### config.mk
export PLATFORM = ihp-sg13g2
export DESIGN_NAME = aes_round_ctrl
export DESIGN_NICKNAME = d
export VERILOG_FILES = /design/src/rtl/aes_round_ctrl.sv
export SDC_FILE = /design/constraint.sdc
export NUM_CORES = 1
export LEC_CHECK = 0
export BUFFER_PORTS_ARGS = -buffer_cell sg13g2_buf_2
export CORE_ASPECT_RATIO = 0.6
export CORE_MARGIN = 22
export CORE_UTILIZATION = 35
export CTS_CLUSTER_DIAMETER = 30
export CTS_CLUSTER_SIZE = 7
export DETAILED_ROUTE_END_ITERATION = 8
export GPL_TIMING_DRIVEN = 0
export PLACE_DENSITY = 0.67
export SETUP_SLACK_MARGIN = 0.4
export SYNTH_ARGS = -nofsm -noshare
export SYNTH_HDL_FRONTEND = slang
export SYNTH_SLANG_ARGS = --single-unit
### constraint.sdc
create_clock -name clk -period 1.15 [get_ports clk]
set_input_delay 0.1725 -clock clk [delete_from_list [all_inputs] [get_ports clk]]
set_output_delay 0.1725 -clock clk [all_outputs]
set_load 0.05 [all_outputs]
### src/rtl/aes_round_ctrl.sv
// aes_round_ctrl: sequencer for an iterative AES-128 datapath; owns the 128-bit state register.
// Define AES_ROUND_CTRL_ABORT_EN to add the abort_i input (force IDLE from ROUND/DONE).
`ifndef TEXT_WIDTH
`define TEXT_WIDTH 128
`endif

module aes_round_ctrl #(
  parameter int NR    = 10,
  parameter int CNT_W = 4
) (
  input  logic                   clk,
  input  logic                   rst_n,
`ifdef AES_ROUND_CTRL_ABORT_EN
  input  logic                   abort_i,
`endif
  input  logic                   pt_valid_i,
  output logic                   pt_ready_o,
  input  logic [`TEXT_WIDTH-1:0] pt_i,
  input  logic [`TEXT_WIDTH-1:0] key_i,
  output logic                   key_load_o,
  output logic [CNT_W-1:0]       rkey_idx_o,
  input  logic                   rkey_valid_i,
  output logic [`TEXT_WIDTH-1:0] round_state_o,
  output logic                   round_last_o,
  input  logic [`TEXT_WIDTH-1:0] round_result_i,
  output logic                   ct_valid_o,
  input  logic                   ct_ready_i,
  output logic [`TEXT_WIDTH-1:0] ct_o,
  output logic                   busy_o
);

  // state | meaning
  // IDLE  | waiting for plaintext/key; pt_ready_o high
  // ROUND | one round per cycle while the round key is valid, otherwise stall
  // DONE  | ciphertext offered until ct_ready_i
  typedef enum logic [1:0] {
    IDLE  = 2'd0,
    ROUND = 2'd1,
    DONE  = 2'd2
  } fsm_e;

  localparam logic [CNT_W-1:0] LAST_RND = CNT_W'(NR);

  fsm_e                   fsm_q, fsm_d;
  logic [`TEXT_WIDTH-1:0] state_q, state_d;
  logic [CNT_W-1:0]       round_q, round_d;
  logic                   accept;
  logic                   abort;

`ifdef AES_ROUND_CTRL_ABORT_EN
  assign abort = abort_i & (fsm_q != IDLE);
`else
  assign abort = 1'b0;
`endif

  assign accept        = pt_valid_i & (fsm_q == IDLE);
  assign round_state_o = state_q;
  assign ct_o          = state_q;

  always_ff @(posedge clk or negedge rst_n) begin
    if (!rst_n) begin
      fsm_q   <= IDLE;
      state_q <= '0;
      round_q <= '0;
    end else begin
      fsm_q   <= fsm_d;
      state_q <= state_d;
      round_q <= round_d;
    end
  end

  always_comb begin
    fsm_d        = fsm_q;
    state_d      = state_q;
    round_d      = round_q;
    pt_ready_o   = 1'b0;
    key_load_o   = 1'b0;
    rkey_idx_o   = '0;
    round_last_o = 1'b0;
    ct_valid_o   = 1'b0;
    busy_o       = (fsm_q != IDLE);

    case (fsm_q)
      IDLE: begin
        pt_ready_o = 1'b1;
        key_load_o = accept;
        if (accept) begin
          state_d = pt_i ^ key_i;
          round_d = CNT_W'(1);
          fsm_d   = ROUND;
        end
      end
      ROUND: begin
        rkey_idx_o   = round_q;
        round_last_o = (round_q == LAST_RND);
        if (rkey_valid_i) begin
          state_d = round_result_i;
          if (round_q == LAST_RND) fsm_d = DONE;
          else                     round_d = round_q + CNT_W'(1);
        end
      end
      DONE: begin
        ct_valid_o = 1'b1;
        if (ct_ready_i) begin
          fsm_d   = IDLE;
          round_d = '0;
        end
      end
      default: begin
        fsm_d   = IDLE;
        round_d = '0;
      end
    endcase

    // Abort overrides any transition chosen above; the result is discarded.
    if (abort) begin
      fsm_d   = IDLE;
      state_d = '0;
      round_d = '0;
    end
  end

endmodule

# After elaboration in Yosys (flattened, before gate mapping)
# Index checks and enable logic that the tools add are counted.
[word_totals]
regBits = 134
elab_cells = 38
input_bits = 389
[classes]
bitwise = 2
mux = 18
addsub = 1
n_reduce_logical = 6
eq_ne = 8
[op_table]
columns = ["cell", "count"]
rows = [
  ["two-way mux 128 bit", 2],
  ["one-hot mux 128 bit (2 select lines)", 1],
  ["bitwise XOR 128 bit", 1],
  ["two-way mux 4 bit", 5],
  ["one-hot mux 4 bit (3 select lines)", 1],
  ["inequality test 2 bit (second input constant)", 5],
  ["two-way mux 2 bit", 4],
  ["AND reduction 4 bit", 2],
  ["one-hot mux 2 bit (3 select lines)", 1],
  ["adder 4 x 1 -> 4 bit (second input constant)", 1],
  ["== test 4 bit (second input constant)", 1],
  ["two-way mux 1 bit", 4],
  ["nonzero test 2 bit", 2],
  ["AND reduction 3 bit", 1],
  ["== test 2 x 1 -> 1 bit (second input constant)", 1],
  ["== test 2 bit (second input constant)", 1],
  ["logical NOT 2 bit", 1],
  ["AND 1 bit", 1],
]

# Logic depth before layout (Yosys ltp)
# Gate-level depths: netlist (run 1).
[depth]
word_depth = 4
mapped_depth = 8

# Least setup slack after synthesis (run 1)
# OpenSTA, ideal clock, no wires.
[synth_timing]
kind = "register to output"
start = "register fsm_q[0]"
end = "output port key_load_o"
required_ns = 0.978
path_buffers = 1
path_slack_ns = -0.029
arrival_time_ns = 1.007
stages_incl_launch_ff = 5
cell_sequence = "dfrbpq_1 > buf_8 > or2_1 > inv_1 > and2_1"
[synth_between]
elab_chain_len = 3
[synth_lines]
columns = ["element", "line_no", "rtl"]
rows = [
  ["start: declaration", "44", "fsm_e fsm_q, fsm_d;"],
  ["start signal: assignment", "66", "fsm_q <= fsm_d;"],
  ["logical NOT 2 bit *", "56, 83", ""],
  ["AND 1 bit", "56", "assign accept = pt_valid_i & (fsm_q == IDLE);"],
  ["two-way mux 1 bit *", "83", "case (fsm_q)"],
  ["end: declaration", "20", "output logic key_load_o,"],
]
# Every way passes the cells marked *; elsewhere a longest branch is shown, timed or not.

# Worst setup path in the final report (run 1)
[layout_timing]
start = "register fsm_q[1]"
end = "register state_q[48], in the netlist ct_o[48]"
[layout_between]
elab_chain_len = 4
word_cells_on_any_way = 8
classes_between = "eq/ne: 3; mux: 1; bitwise: 1; reduce/logical: 3"
[layout_lines]
columns = ["element", "line_no", "rtl"]
rows = [
  ["logical NOT 2 bit", "56, 83", ""],
  ["AND 1 bit", "56", ""],
  ["inequality test 2 bit (no line)", "-", ""],
  ["AND reduction 3 bit (no line)", "-", ""],
  ["end signal: assignment", "67", "state_q <= state_d;"],
  ["end: declaration", "45", "logic [`TEXT_WIDTH-1:0] state_q, state_d;"],
]
# Parallel ways exist; a longest one is shown, timed or not.
# A chain may end at the register's enable or synchronous reset.

==> report_table.html, run 1 <==
<table>
<tr><th>Metric</th><th>Value</th></tr>
<tr><th colspan="2">Clocking</th></tr>
<tr><td>H-tree lvl count</td><td>5</td></tr>
<tr><td>Number of sinks driven by the clock tree</td><td>134</td></tr>
<tr><td>Total clock buffers created by CTS</td><td>49</td></tr>
<tr><td>CTS tree</td><td>built</td></tr>
<tr><td>Clk Latency, worst-skew pair</td><td>0.37 ns</td></tr>
<tr><td>Buffers from clock root to sink, at most</td><td>3</td></tr>
<tr><td>Clock Root Buffer</td><td>sg13g2_buf_8</td></tr>
<tr><td>Clock-pin slew reported for the worst setup and hold paths after clock tree synthesis</td><td>0.03 ns</td></tr>
<tr><th colspan="2">Worst setup path</th></tr>
<tr><td>Worst Setup End Kind</td><td>register</td></tr>
<tr><td>Reg2reg path depth</td><td>17</td></tr>
<tr><td>Data required time of the worst path</td><td>1.38 ns</td></tr>
<tr><td>Most frequent cell on the critical path</td><td>sg13g2_buf_16</td></tr>
<tr><td>Reg-to-reg setup timing slack</td><td>-0.40 ns</td></tr>
<tr><td>Worst reg2reg path startpoint</td><td>fsm_q[1]</td></tr>
<tr><td>Startpoint types</td><td>register</td></tr>
<tr><td>Worst-path fanout max</td><td>8</td></tr>
<tr><td>Master of the slowest instance on the critical path</td><td>sg13g2_dfrbpq_1</td></tr>
<tr><td>Delay contributed by the slowest stage of the critical path</td><td>0.19 ns</td></tr>
<tr><td>RR Endpoint</td><td>ct_o[48]</td></tr>
<tr><td>Kind of critical path</td><td>reg2reg</td></tr>
<tr><td>Worst setup path endpoint</td><td>ct_o[48]</td></tr>
<tr><td>Critical path data arrival time</td><td>1.77 ns</td></tr>
<tr><td>CP Launch Point</td><td>fsm_q[1]</td></tr>
<tr><td>Ordered cell list for the critical path</td><td>buf_8 -&gt; buf_16 -&gt; nor2b_2 -&gt; buf_8 -&gt; buf_16 -&gt; buf_2 -&gt; buf_16 -&gt; buf_8 -&gt; buf_16 -&gt; buf_16 -&gt; buf_16 -&gt; buf_16 -&gt; buf_16 -&gt; buf_16 -&gt; nor2_1 -&gt; a21oi_1 -&gt; o21ai_1</td></tr>
<tr><th colspan="2">Floorplanning</th></tr>
<tr><td>Core footprint</td><td>43000 um2</td></tr>
<tr><td>Starting utilization of the core area</td><td>0.359</td></tr>
<tr><td>Chip Height</td><td>207 um</td></tr>
<tr><td>Cell Rows</td><td>42</td></tr>
<tr><td>Die ar.</td><td>between 60000 and 70000 um2</td></tr>
<tr><td>I/O pin cnt</td><td>roughly 650</td></tr>
<tr><td>Die X-Extent</td><td>315 um</td></tr>
<tr><td>Tapcells inserted</td><td>0</td></tr>
<tr><th colspan="2">STA</th></tr>
<tr><td>Fmax</td><td>roughly 650 MHz</td></tr>
<tr><td>Endpoints failing setup</td><td>~140</td></tr>
<tr><td>Worst clock skew</td><td>0.00527 ns</td></tr>
<tr><td>Post-route clock period utilization</td><td>1.34</td></tr>
<tr><td>Number of pins exceeding their max-slew limit in the final report</td><td>0</td></tr>
<tr><td>Final-layout setup total negative slack</td><td>-36.66 ns</td></tr>
<tr><td>Post-route minimum period</td><td>1.55 ns</td></tr>
<tr><td>RSZ-0062 raised after global routing</td><td>true</td></tr>
<tr><td>Max-slew headroom</td><td>0.895</td></tr>
<tr><td>Number of endpoints with negative hold slack in the final report</td><td>0</td></tr>
<tr><td>Pins over their fanout limit</td><td>1</td></tr>
<tr><td>Final WS setup</td><td>-0.396 ns</td></tr>
<tr><td>Slew @ Worst Pin</td><td>between 0.2 and 0.3 ns</td></tr>
<tr><th colspan="2">Status</th></tr>
<tr><td>Run status</td><td>finished with violations</td></tr>
<tr><td>Violations in the final reports</td><td>fanout limit, setup timing</td></tr>
<tr><th colspan="2">Detailed routing</th></tr>
<tr><td>Remaining design rule violation count</td><td>0</td></tr>
<tr><td>Routed Wire Length</td><td>64.1 mm</td></tr>
<tr><td>Mean routed wirelength per cell</td><td>about 33 um</td></tr>
<tr><td>Number of vias in the routed layout</td><td>about 10000</td></tr>
<tr><td>Drt first-iter violations</td><td>480</td></tr>
<tr><td>Post-DRT Antenna Nets</td><td>0</td></tr>
<tr><td>Wire length on Metal4</td><td>1.13 mm</td></tr>
<tr><td>Detailed Routing Iterations Pass 1</td><td>5</td></tr>
<tr><td>WL Metal2</td><td>~35 mm</td></tr>
<tr><td>Routed length on Metal3</td><td>27.6 mm</td></tr>
<tr><td>Via-per-instance ratio</td><td>5.21</td></tr>
<tr><th colspan="2">Synthesis</th></tr>
<tr><td>Cell count after synthesis</td><td>approximately 1000</td></tr>
<tr><td>Netlist area before placement</td><td>between 15000 and 20000 um2</td></tr>
<tr><td>Share of the yosys chip area belonging to registers</td><td>0.426</td></tr>
<tr><td>Total number of yosys warnings</td><td>1</td></tr>
<tr><td>Register bit count reported by yosys</td><td>between 100 and 150</td></tr>
<tr><td>Average footprint of a synthesized cell</td><td>15.2 um2</td></tr>
<tr><td>Syn_nets</td><td>1401</td></tr>
<tr><td>Number of distinct library cells after synthesis</td><td>25</td></tr>
<tr><th colspan="2">Cells and area</th></tr>
<tr><td>Leading cell types in the layout, fill and taps excluded</td><td>sg13g2_buf_2, sg13g2_buf_1, sg13g2_o21ai_1, sg13g2_xnor2_1, sg13g2_buf_8</td></tr>
<tr><td>Number of antenna diodes</td><td>0</td></tr>
<tr><td>Most common cell after layout, fill and taps aside</td><td>sg13g2_buf_2</td></tr>
<tr><td>Nets</td><td>2303</td></tr>
<tr><td>Fraction of layout cells with a size suffix above 1</td><td>0.528</td></tr>
<tr><td>Synth-to-Final Area Change</td><td>84.8%</td></tr>
<tr><td>Fillers</td><td>1996</td></tr>
<tr><th colspan="2">Pwr</th></tr>
<tr><td>Peak supply drop</td><td>0.0276 V</td></tr>
<tr><td>Leakage power</td><td>1.26 uW</td></tr>
<tr><td>Areal power density over the cells</td><td>approximately 1600 nW/um2</td></tr>
<tr><td>Tot Pwr</td><td>44800 uW</td></tr>
<tr><th colspan="2">Global route</th></tr>
<tr><td>Via count of the first global-routing pass</td><td>10334</td></tr>
<tr><td>Global-route wire length before repair</td><td>85.2 mm</td></tr>
<tr><td>Total grt overflow</td><td>0</td></tr>
<tr><td>Initial antenna violation count</td><td>0</td></tr>
<tr><td>Largest net degree at the start of global routing</td><td>17</td></tr>
<tr><td>Global-route usage over all layers</td><td>0.118</td></tr>
<tr><th colspan="2">Job</th></tr>
<tr><td>Max-cap viol count</td><td>0</td></tr>
<tr><th colspan="2">Placement</th></tr>
<tr><td>Gp weighted congestion</td><td>~0.64</td></tr>
<tr><td>Placed wire-length estimate</td><td>between 50 and 60 mm</td></tr>
<tr><td>PortBufs</td><td>653</td></tr>
<tr><th colspan="2">Min path</th></tr>
<tr><td>HP Class</td><td>in2reg</td></tr>
<tr><td>Worst Hold Launch</td><td>round_result_i[106]</td></tr>
</table>
==> final cells by class <==
cell class / count / area, um2 / share of cell area
sequential: 134 / 6620 / 0.232
multi-input combinational: 687 / 6970 / 0.245
clock buffer: 50 / 1510 / 0.0530
buffer: 189 / 3090 / 0.108
clock inverter: 6 / 32.7 / 0.00115
inverter: 2 / 16.3 / 0.000573
timing repair buffer: 851 / 10300 / 0.360
==> synthesized netlist by cell type <==
master | n | area (um2)
sg13g2_xnor2_1 | 128 | 1860
sg13g2_inv_1 | 2 | 10.9
sg13g2_nor2b_1 | 4 | 36.3
sg13g2_nand2b_1 | 4 | 36.3
sg13g2_nor4_1 | 1 | 10.9
sg13g2_a22oi_1 | 1 | 10.8
sg13g2_and2_1 | 6 | 54.4
sg13g2_buf_1 | 128 | 929
sg13g2_nand2_1 | 132 | 958
sg13g2_mux2_1 | 3 | 54.4
sg13g2_nor3_1 | 1 | 9.07
sg13g2_o21ai_1 | 129 | 1170
sg13g2_buf_2 | 12 | 109
sg13g2_nor2b_2 | 1 | 12.7
sg13g2_buf_8 | 26 | 613
sg13g2_nand3b_1 | 1 | 12.7
sg13g2_or2_1 | 2 | 18.1
sg13g2_nand2_2 | 1 | 10.9
sg13g2_buf_4 | 11 | 160
sg13g2_nand3_1 | 1 | 9.07
sg13g2_buf_16 | 12 | 544
sg13g2_dfrbpq_1 | 134 | 6560
sg13g2_nor2_1 | 137 | 994
sg13g2_a21oi_1 | 131 | 1190
sg13g2_a21o_1 | 4 | 50.8
==> state kept, by name, summed over array words and instances, names as in the netlist <==
| signal | count |
|---|---|
| fsm_q | 2 |
| round_q | 4 |
| ct_o | 128 |
==> per-stage QoR <==
step	hold slack (ns)	util	instance area, um2	setup WS (ns)	cells
finish	0.0188	0.663	28500	-0.396	1919
global route	0.000217	0.663	28500	-0.461	1919
CTS	0.000350	0.620	26600	-0.401	1889
detailed placement	0.288	0.520	22400	-1.10	1750
global placement	0.286	0.506	21700	-1.01	1665
floorplan	0.270	-	15800	0.228	1012
==> timing repair <==
| item | CTS | global route |
|---|---|---|
| gates resized for setup | 221 | 217 |
| hold endpoints to repair | 66 | 4 |
| endpoints found under the setup margin | 439 | 457 |
| hold buffers | 66 | 4 |
| pin swaps | 13 | 36 |
| setup buffers | 17 | 26 |
==> critical path, delay by kind of cell (launching register included) <==
family	cells	cell delay (ns)
AOI/OAI and AO/OA	2	0.16
buffers and inverters	13	0.96
DFF	1	0.19
and+or+nand+nor	2	0.09
==> kinds of logic after synthesis <==
family / count (synthesis) / synth area share
AO/OA/AOI/OAI: 265 / 0.157
XOR/XNOR: 128 / 0.120
buffers and inverters: 191 / 0.153
flip-flops: 134 / 0.426
multiplexers: 3 / 0.00353
AND/OR/NAND/NOR: 291 / 0.140
==> worst min path at each step <==
stage / depth (start not counted) / to
2_1_floorplan: 0 / ct_o[0]
3_3_place_gp: 2 / ct_o[69]
3_5_place_dp: 2 / ct_o[55]
4_1_cts: 4 / round_q[0]
5_1_grt: 3 / ct_o[98]
6_report: 3 / ct_o[106]
==> power breakdown <==
part           switching [uW]  internal (uW)  total [uW]
clock                    1790           4140        5930
combinational           15000          12700       27700
sequential               1420           9660       11100
==> layer usage <==
| metal | vias to the layer above | GRT usage | part of all wire |
|---|---|---|---|
| Metal5 | - | 0 | 0 |
| Metal4 | 0 | 0.00107 | 0.018 |
| Metal3 | 176 | 0.193 | 0.43 |
| Metal2 | 4707 | 0.287 | 0.55 |
| Metal1 | 5109 | - | - |
Note: power is estimated with default switching activity, not from simulation.
==> run 2: changes to the inputs <==
- CORE_UTILIZATION: 35 -> 45
- PLACE_DENSITY: 0.67 -> 0.84
==> run 2 against run 1 <==
  * The run still ends with fanout limit, setup timing unresolved
  * Global-route usage increased by 3.2 points
  * Routed wire length rose by 5.1%
  * Core utilization rose by 16 points
  * Count of clock-buffer cells in the layout is the same
  * Final area fell by 3.5%
  * Clock power increased by 1%
  * Register-to-register slack lost 0.02 ns
  * Setup slack lost 0.021 ns
  * Non-clock buffer count down 39
  * Critical path depth is the same
  * Largest cell class unchanged
==> report_table.html, run 2 (synthesized netlist as in run 1, its figures left out) <==
<table>
<tr><th>Metric</th><th>Value</th></tr>
<tr><th colspan="2">Placement</th></tr>
<tr><td>PortBufs</td><td>653 (unchanged)</td></tr>
<tr><td>Gp weighted congestion</td><td>0.701 (was 0.641)</td></tr>
<tr><td>Placed wire-length estimate</td><td>51.6 mm (was 51.0 mm)</td></tr>
<tr><td>Placed inst area</td><td>22400 um2 (about the same)</td></tr>
<tr><th colspan="2">Cells and area</th></tr>
<tr><td>Max FFs per register</td><td>128 (unchanged)</td></tr>
<tr><td>Nets</td><td>2264 (was 2303)</td></tr>
<tr><td>Register Area</td><td>6570 um2 (was 6620 um2)</td></tr>
<tr><td>Fraction of layout cells with a size suffix above 1</td><td>0.549 (was 0.528)</td></tr>
<tr><td>Final core utilization</td><td>0.824 (was 0.663)</td></tr>
<tr><td>Leading cell types in the layout, fill and taps excluded</td><td>sg13g2_buf_2, sg13g2_buf_1, sg13g2_dfrbpq_1, sg13g2_o21ai_1, sg13g2_xnor2_1 (was sg13g2_buf_2, sg13g2_buf_1, sg13g2_o21ai_1, sg13g2_xnor2_1, sg13g2_buf_8)</td></tr>
<tr><td>Fillers</td><td>1126 (was 1996)</td></tr>
<tr><td>Most common cell after layout, fill and taps aside</td><td>sg13g2_buf_2 (unchanged)</td></tr>
<tr><td>Final Instance Area</td><td>27500 um2 (was 28500 um2)</td></tr>
<tr><td>Area of combinational cells with multiple inputs</td><td>7260 um2 (was 6970 um2)</td></tr>
<tr><td>Number of antenna diodes</td><td>0 (unchanged)</td></tr>
<tr><td>Synth-to-Final Area Change</td><td>78.3% (was 84.8%)</td></tr>
<tr><th colspan="2">STA</th></tr>
<tr><td>Post-route clock period utilization</td><td>1.36 (was 1.34)</td></tr>
<tr><td>Slew @ Worst Pin</td><td>0.281 ns (was 0.265 ns)</td></tr>
<tr><td>Worst clock skew</td><td>0.00772 ns (was 0.00527 ns)</td></tr>
<tr><td>Fmax</td><td>638 MHz (was 647 MHz)</td></tr>
<tr><td>RSZ-0062 raised after global routing</td><td>true (unchanged)</td></tr>
<tr><td>Pins over their fanout limit</td><td>1 (unchanged)</td></tr>
<tr><td>Number of endpoints with negative hold slack in the final report</td><td>0 (unchanged)</td></tr>
<tr><td>Max-slew headroom</td><td>0.888 (was 0.895)</td></tr>
<tr><td>Final WS setup</td><td>-0.417 ns (was -0.396 ns)</td></tr>
<tr><td>Post-route minimum period</td><td>1.57 ns (was 1.55 ns)</td></tr>
<tr><td>Endpoints failing setup</td><td>139 (unchanged)</td></tr>
<tr><td>Number of pins exceeding their max-slew limit in the final report</td><td>0 (unchanged)</td></tr>
<tr><th colspan="2">Floorplanning</th></tr>
<tr><td>Starting utilization of the core area</td><td>0.462 (was 0.359)</td></tr>
<tr><td>Chip Height</td><td>187 um (was 207 um)</td></tr>
<tr><td>Die X-Extent</td><td>283 um (was 315 um)</td></tr>
<tr><td>Tapcells inserted</td><td>0 (unchanged)</td></tr>
<tr><td>Core footprint</td><td>33400 um2 (was 43000 um2)</td></tr>
<tr><td>Die ar.</td><td>53000 um2 (was 65100 um2)</td></tr>
<tr><td>Cell Rows</td><td>37 (was 42)</td></tr>
<tr><td>I/O pin cnt</td><td>654 (unchanged)</td></tr>
<tr><th colspan="2">Detailed routing</th></tr>
<tr><td>Number of vias in the routed layout</td><td>10589 (was 9992)</td></tr>
<tr><td>Drt first-iter violations</td><td>637 (was 480)</td></tr>
<tr><td>Mean routed wirelength per cell</td><td>35.8 um (was 33.4 um)</td></tr>
<tr><td>Via-per-instance ratio</td><td>5.63 (was 5.21)</td></tr>
<tr><td>Post-DRT Antenna Nets</td><td>0 (unchanged)</td></tr>
<tr><td>Routed Wire Length</td><td>67.4 mm (was 64.1 mm)</td></tr>
<tr><td>Detailed Routing Iterations Pass 1</td><td>5 (unchanged)</td></tr>
<tr><td>Remaining design rule violation count</td><td>0 (unchanged)</td></tr>
<tr><th colspan="2">Global route</th></tr>
<tr><td>Via count of the first global-routing pass</td><td>10223 (was 10334)</td></tr>
<tr><td>Global-route wire length before repair</td><td>88.9 mm (was 85.2 mm)</td></tr>
<tr><td>Global-route usage over all layers</td><td>0.150 (was 0.118)</td></tr>
<tr><td>Total grt overflow</td><td>0 (unchanged)</td></tr>
<tr><td>Largest net degree at the start of global routing</td><td>17 (unchanged)</td></tr>
<tr><td>Initial antenna violation count</td><td>0 (unchanged)</td></tr>
<tr><th colspan="2">Worst setup path</th></tr>
<tr><td>Most frequent cell on the critical path</td><td>sg13g2_buf_16 (unchanged)</td></tr>
<tr><td>Reg-to-reg setup timing slack</td><td>-0.42 ns (was -0.40 ns)</td></tr>
<tr><td>Startpoint types</td><td>register (unchanged)</td></tr>
<tr><td>Delay contributed by the slowest stage of the critical path</td><td>0.18 ns (was 0.19 ns)</td></tr>
<tr><td>Worst-path fanout max</td><td>8 (unchanged)</td></tr>
<tr><td>Critical path data arrival time</td><td>1.79 ns (was 1.77 ns)</td></tr>
<tr><td>Ordered cell list for the critical path</td><td>buf_8 -&gt; buf_16 -&gt; nor2b_2 -&gt; buf_8 -&gt; buf_16 -&gt; buf_4 -&gt; buf_8 -&gt; buf_8 -&gt; buf_16 -&gt; buf_16 -&gt; buf_16 -&gt; buf_16 -&gt; buf_16 -&gt; buf_16 -&gt; nor2_2 -&gt; a21oi_2 -&gt; o21ai_1 (was buf_8 -&gt; buf_16 -&gt; nor2b_2 -&gt; buf_8 -&gt; buf_16 -&gt; buf_2 -&gt; buf_16 -&gt; buf_8 -&gt; buf_16 -&gt; buf_16 -&gt; buf_16 -&gt; buf_16 -&gt; buf_16 -&gt; buf_16 -&gt; nor2_1 -&gt; a21oi_1 -&gt; o21ai_1)</td></tr>
<tr><td>Kind of critical path</td><td>reg2reg (unchanged)</td></tr>
<tr><td>Worst Setup End Kind</td><td>register (unchanged)</td></tr>
<tr><td>Master of the slowest instance on the critical path</td><td>sg13g2_dfrbpq_1 (unchanged)</td></tr>
<tr><td>Data required time of the worst path</td><td>1.38 ns (about the same)</td></tr>
<tr><th colspan="2">Pwr</th></tr>
<tr><td>Areal power density over the cells</td><td>1620 nW/um2 (was 1570 nW/um2)</td></tr>
<tr><td>Leakage power</td><td>0.723 uW (was 1.26 uW)</td></tr>
<tr><td>Peak supply drop</td><td>0.0275 V (was 0.0276 V)</td></tr>
<tr><th colspan="2">Clocking</th></tr>
<tr><td>Clk Latency, worst-skew pair</td><td>0.37 ns (about the same)</td></tr>
<tr><td>Clock Root Buffer</td><td>sg13g2_buf_8 (unchanged)</td></tr>
<tr><td>CTS tree</td><td>built (unchanged)</td></tr>
<tr><td>Total clock buffers created by CTS</td><td>49 (unchanged)</td></tr>
<tr><td>Buffers from clock root to sink, at most</td><td>3 (unchanged)</td></tr>
<tr><td>H-tree lvl count</td><td>5 (unchanged)</td></tr>
<tr><td>Clock-pin slew reported for the worst setup and hold paths after clock tree synthesis</td><td>0.03 ns (about the same)</td></tr>
<tr><td>Number of sinks driven by the clock tree</td><td>134 (unchanged)</td></tr>
<tr><th colspan="2">Job</th></tr>
<tr><td>Max-cap viol count</td><td>0 (unchanged)</td></tr>
<tr><th colspan="2">Status</th></tr>
<tr><td>Run status</td><td>finished with violations (unchanged)</td></tr>
<tr><td>Violations in the final reports</td><td>fanout limit, setup timing (unchanged)</td></tr>
<tr><th colspan="2">Min path</th></tr>
<tr><td>HP Class</td><td>in2reg (unchanged)</td></tr>
</table>
run 2: changes by cell type in the layout (fill, tap and decap cells not counted), moves of 4 or more:
cell / change
sg13g2_dfrbpq_1: +28
sg13g2_buf_2: +15
sg13g2_a21oi_1: -39
sg13g2_dlygate4sd3_1: -32
sg13g2_a21oi_2: +39
sg13g2_dfrbpq_2: -28
sg13g2_nand2_2: +4
sg13g2_buf_1: +8
sg13g2_nor2_1: -19
sg13g2_buf_8: -22
sg13g2_buf_16: -9
sg13g2_nor2_2: +19
sg13g2_nand2_1: -4
run 2: layout make-up:
cell class              count  area share
flip-flops and latches    134       0.239
inverters                   2    0.000594
plain buffers             189       0.107
clock inverters             6     0.00119
clock buffers              50      0.0550
multi-input cells         687       0.264
repair buffers            812       0.334
run 2: timing repair:
item / 4_1_cts / 5_1_grt
setup buffers: 18 / 20
endpoints found under the setup margin: 475 / 407
hold endpoints to repair: 31 / 7
resized for setup: 230 / 163
hold buffers: 31 / 7
pin swaps: 33 / 106
run 2: stage by stage:
step / setup slack, ns / std cells / total power [uW] / TNS, ns / hold slack [ns]
5_1_grt: -0.500 / 1880 / 46000 / -50.23 / -0.00166
2_1_floorplan: 0.228 / 1012 / 25300 / 0 / 0.270
3_5_place_dp: -1.04 / 1748 / 32400 / -116.95 / 0.285
4_1_cts: -0.395 / 1853 / 41500 / -29.15 / 0.000324
6_report: -0.417 / 1880 / 44400 / -40.35 / 0.0174
3_3_place_gp: -0.934 / 1665 / 31300 / -118.09 / 0.283
run 2: worst paths after layout:
check | start | to | cells past startpoint
worst min register to register | ct_o[43] | ct_o[43] | 2
worst max register to register | fsm_q[1] | ct_o[69] | 17
worst min-delay path | round_result_i[96] | ct_o[96] | 3
min in group asynchronous | rst_n | round_q[1] | 3
worst max-delay path | fsm_q[1] | ct_o[69] | 17
max in group asynchronous | rst_n | ct_o[117] | 6
run 2: worst max-delay path, delay by kind of cell (launching register included):
family,cells,cell delay [ns]
AND/OR/NAND/NOR,2,0.12
AO/OA/AOI/OAI,2,0.16
buffers and inverters,13,0.96
flip-flops,1,0.18
run 2: where the power goes:
part	internal, uW	switching, uW
clock network	4140	1840
registers	9570	1400
logic	11900	15500
run 2: layer usage:
metal	part of all wire	vias up	routed length, um	track usage
Metal5	0.00053	-	36	0
Metal4	0.044	4	3000	0.00354
Metal3	0.42	411	28300	0.233
Metal2	0.54	5147	36100	0.378
Metal1	-	5027	-	-
==> run 3: changes to the inputs <==
- CORE_ASPECT_RATIO: 0.6 -> default
==> run 3 against run 2 <==
  * The flow still finishes with violations (fanout limit, setup timing)
  * Worst hold slack lost 0.0059 ns
  * Count of clock-buffer cells in the layout is the same
  * Flip-flop and latch count is the same
  * Die area shrank 1.0%
  * Clock power is essentially flat
  * Register-to-register slack gained 0.097 ns
  * Combinational power grew 6%
  * Critical path depth shrank 6
  * First-iteration DRC count grew 72%
  * Non-clock buffer count shrank 9
  * Setup slack gained 0.052 ns
  * Final cell count shrank 0.48%
==> report_table.html, run 3 (synthesized netlist as in run 1, its figures left out) <==
<table>
<tr><th>Metric</th><th>Value</th></tr>
<tr><th colspan="2">Status</th></tr>
<tr><td>Run status</td><td>finished with violations (unchanged)</td></tr>
<tr><td>Violations in the final reports</td><td>fanout limit, setup timing (unchanged)</td></tr>
<tr><th colspan="2">Worst setup path</th></tr>
<tr><td>Kind of critical path</td><td>reg2out (was reg2reg)</td></tr>
<tr><td>RR Endpoint</td><td>ct_o[68] (was ct_o[69])</td></tr>
<tr><td>Master of the slowest instance on the critical path</td><td>sg13g2_dfrbpq_1 (unchanged)</td></tr>
<tr><td>Worst-path fanout max</td><td>4 (was 8)</td></tr>
<tr><td>Ordered cell list for the critical path</td><td>buf_8 -&gt; buf_16 -&gt; nor2b_2 -&gt; buf_8 -&gt; buf_16 -&gt; buf_16 -&gt; buf_16 -&gt; buf_16 -&gt; buf_16 -&gt; and2_2 -&gt; buf_8 (was buf_8 -&gt; buf_16 -&gt; nor2b_2 -&gt; buf_8 -&gt; buf_16 -&gt; buf_4 -&gt; buf_8 -&gt; buf_8 -&gt; buf_16 -&gt; buf_16 -&gt; buf_16 -&gt; buf_16 -&gt; buf_16 -&gt; buf_16 -&gt; nor2_2 -&gt; a21oi_2 -&gt; o21ai_1)</td></tr>
<tr><td>Worst Setup End Kind</td><td>primary output (was register)</td></tr>
<tr><td>CP Launch Point</td><td>fsm_q[1] (unchanged)</td></tr>
<tr><td>Delay contributed by the slowest stage of the critical path</td><td>0.18 ns (about the same)</td></tr>
<tr><td>Startpoint types</td><td>register (unchanged)</td></tr>
<tr><td>Worst reg2reg path startpoint</td><td>fsm_q[1] (unchanged)</td></tr>
<tr><td>Critical path data arrival time</td><td>1.34 ns (was 1.79 ns)</td></tr>
<tr><td>Data required time of the worst path</td><td>0.98 ns (was 1.38 ns)</td></tr>
<tr><td>Reg2reg path depth</td><td>15 (was 17)</td></tr>
<tr><td>Reg-to-reg setup timing slack</td><td>-0.32 ns (was -0.42 ns)</td></tr>
<tr><td>Most frequent cell on the critical path</td><td>sg13g2_buf_16 (unchanged)</td></tr>
<tr><th colspan="2">Floorplanning</th></tr>
<tr><td>Cell Rows</td><td>48 (was 37)</td></tr>
<tr><td>Starting utilization of the core area</td><td>0.460 (was 0.462)</td></tr>
<tr><td>Die X-Extent</td><td>229 um (was 283 um)</td></tr>
<tr><td>Chip Height</td><td>229 um (was 187 um)</td></tr>
<tr><td>Core footprint</td><td>33500 um2 (was 33400 um2)</td></tr>
<tr><td>Die ar.</td><td>52500 um2 (was 53000 um2)</td></tr>
<tr><td>Tapcells inserted</td><td>0 (unchanged)</td></tr>
<tr><td>I/O pin cnt</td><td>654 (unchanged)</td></tr>
<tr><th colspan="2">Min path</th></tr>
<tr><td>HP Class</td><td>in2reg (unchanged)</td></tr>
<tr><td>Worst Hold Launch</td><td>round_result_i[97] (was round_result_i[96])</td></tr>
<tr><td>Instance count along the most critical hold path</td><td>3 (unchanged)</td></tr>
<tr><td>Worst Hold End</td><td>ct_o[97] (was ct_o[96])</td></tr>
<tr><th colspan="2">Cells and area</th></tr>
<tr><td>Post-layout instance count excluding filler cells</td><td>1871 (was 1880)</td></tr>
<tr><td>Most common cell after layout, fill and taps aside</td><td>sg13g2_buf_2 (unchanged)</td></tr>
<tr><td>Max FFs per register</td><td>128 (unchanged)</td></tr>
<tr><td>Synth-to-Final Area Change</td><td>81.3% (was 78.3%)</td></tr>
<tr><td>Number of antenna diodes</td><td>0 (unchanged)</td></tr>
<tr><td>Fraction of layout cells with a size suffix above 1</td><td>0.575 (was 0.549)</td></tr>
<tr><td>Nets</td><td>2255 (was 2264)</td></tr>
<tr><td>Leading cell types in the layout, fill and taps excluded</td><td>sg13g2_buf_2, sg13g2_buf_1, sg13g2_o21ai_1, sg13g2_xnor2_1, sg13g2_buf_8 (was sg13g2_buf_2, sg13g2_buf_1, sg13g2_dfrbpq_1, sg13g2_o21ai_1, sg13g2_xnor2_1)</td></tr>
<tr><th colspan="2">STA</th></tr>
<tr><td>Post-route minimum period</td><td>1.51 ns (was 1.57 ns)</td></tr>
<tr><td>Number of pins exceeding their max-slew limit in the final report</td><td>0 (unchanged)</td></tr>
<tr><td>Post-route clock period utilization</td><td>1.32 (was 1.36)</td></tr>
<tr><td>Final WS setup</td><td>-0.365 ns (was -0.417 ns)</td></tr>
<tr><td>Endpoints failing setup</td><td>139 (unchanged)</td></tr>
<tr><td>Number of endpoints with negative hold slack in the final report</td><td>0 (unchanged)</td></tr>
<tr><td>Pins over their fanout limit</td><td>1 (unchanged)</td></tr>
<tr><td>Fmax</td><td>660 MHz (was 638 MHz)</td></tr>
<tr><td>Slew @ Worst Pin</td><td>0.247 ns (was 0.281 ns)</td></tr>
<tr><td>Max-slew headroom</td><td>0.901 (was 0.888)</td></tr>
<tr><td>RSZ-0062 raised after global routing</td><td>true (unchanged)</td></tr>
<tr><td>Worst clock skew</td><td>0.00486 ns (was 0.00772 ns)</td></tr>
<tr><th colspan="2">Clocking</th></tr>
<tr><td>Total clock buffers created by CTS</td><td>49 (unchanged)</td></tr>
<tr><td>Number of sinks driven by the clock tree</td><td>134 (unchanged)</td></tr>
<tr><td>Clock Root Buffer</td><td>sg13g2_buf_8 (unchanged)</td></tr>
<tr><td>Buffers from clock root to sink, at most</td><td>3 (unchanged)</td></tr>
<tr><td>H-tree lvl count</td><td>5 (unchanged)</td></tr>
<tr><td>Clk Latency, worst-skew pair</td><td>0.37 ns (about the same)</td></tr>
<tr><td>Clock-pin slew reported for the worst setup and hold paths after clock tree synthesis</td><td>0.02 ns (was 0.03 ns)</td></tr>
<tr><td>CTS tree</td><td>built (unchanged)</td></tr>
<tr><th colspan="2">Global route</th></tr>
<tr><td>Via count of the first global-routing pass</td><td>9926 (was 10223)</td></tr>
<tr><td>Global-route wire length before repair</td><td>82.9 mm (was 88.9 mm)</td></tr>
<tr><td>Total grt overflow</td><td>0 (unchanged)</td></tr>
<tr><td>Initial antenna violation count</td><td>0 (unchanged)</td></tr>
<tr><td>Largest net degree at the start of global routing</td><td>17 (unchanged)</td></tr>
<tr><td>Global-route usage over all layers</td><td>0.145 (was 0.150)</td></tr>
<tr><th colspan="2">Placement</th></tr>
<tr><td>PortBufs</td><td>653 (unchanged)</td></tr>
<tr><td>Placed Instances</td><td>1749 (was 1748)</td></tr>
<tr><td>Gp weighted congestion</td><td>0.655 (was 0.701)</td></tr>
<tr><td>Placed wire-length estimate</td><td>51.3 mm (was 51.6 mm)</td></tr>
<tr><th colspan="2">Detailed routing</th></tr>
<tr><td>Mean routed wirelength per cell</td><td>39.4 um (was 35.8 um)</td></tr>
<tr><td>Number of vias in the routed layout</td><td>11504 (was 10589)</td></tr>
<tr><td>Post-DRT Antenna Nets</td><td>0 (unchanged)</td></tr>
<tr><td>Remaining design rule violation count</td><td>0 (unchanged)</td></tr>
<tr><td>Via-per-instance ratio</td><td>6.15 (was 5.63)</td></tr>
<tr><td>Routed Wire Length</td><td>73.7 mm (was 67.4 mm)</td></tr>
<tr><td>Detailed Routing Iterations Pass 1</td><td>5 (unchanged)</td></tr>
<tr><td>Drt first-iter violations</td><td>1094 (was 637)</td></tr>
<tr><th colspan="2">Job</th></tr>
<tr><td>Max-cap viol count</td><td>0 (unchanged)</td></tr>
<tr><th colspan="2">Pwr</th></tr>
<tr><td>Peak supply drop</td><td>0.0312 V (was 0.0275 V)</td></tr>
<tr><td>Leakage power</td><td>0.744 uW (was 0.723 uW)</td></tr>
<tr><td>Tot Pwr</td><td>46400 uW (was 44400 uW)</td></tr>
<tr><td>Areal power density over the cells</td><td>1660 nW/um2 (was 1620 nW/um2)</td></tr>
</table>
==> run 3: metrics by stage <==
step	instance area (um2)	hold slack (ns)	util	TNS [ns]	worst slack (ns)
after detailed placement	22400	0.291	0.667	-118.80	-1.10
after global routing	28000	-0.00658	0.834	-39.58	-0.442
final	28000	0.0115	0.834	-30.55	-0.365
after global placement	21700	0.282	0.649	-115.75	-0.914
after CTS	25000	0.0000476	0.745	-22.47	-0.393
after floorplan	15800	0.270	-	0	0.228
==> run 3: area by class of cell <==
| class | count | area (um2) |
|---|---|---|
| plain buffers | 189 | 3180 |
| clock buffers | 50 | 1510 |
| clock inverters | 6 | 32.7 |
| fillers | 1006 | 5560 |
| inverters | 2 | 16.3 |
| multi-input cells | 687 | 7170 |
| flip-flops and latches | 134 | 6630 |
| repair buffers | 803 | 9430 |
==> run 3: repair_timing <==
item	in CTS	in global routing
gates resized for setup	157	362
setup buffers	11	43
hold endpoints to repair	5	7
hold buffers	5	7
pin swaps	5	83
endpoints found under the setup margin	415	415
==> run 3: how the worst max path moves through the flow <==
| stage | end | depth (start not counted) |
|---|---|---|
| after detailed placement | ct_o[98] | 11 |
| after floorplan | key_load_o | 4 |
| after global placement | ct_o[22] | 1 |
| final | rkey_idx_o[2] | 11 |
| after CTS | rkey_idx_o[2] | 11 |
| after global routing | rkey_idx_o[2] | 11 |
==> run 3: critical path: cells and delay by family (launching register included) <==
kind	cells	cell delay [ns]
buf+inv	9	0.62
simple gates	2	0.17
flops	1	0.18
==> run 3: per-layer routing <==
layer	wire, um	global-route usage
Metal2	35600	0.350
Metal3	32200	0.242
Metal4	5840	0.00144
Metal5	64	0
==> run 3: report_power, final <==
part	internal (uW)	total (uW)	switching, uW
combinational	13000	29100	16100
sequential	9680	11300	1660
clock	4140	5970	1820
total	26900	46400	19600
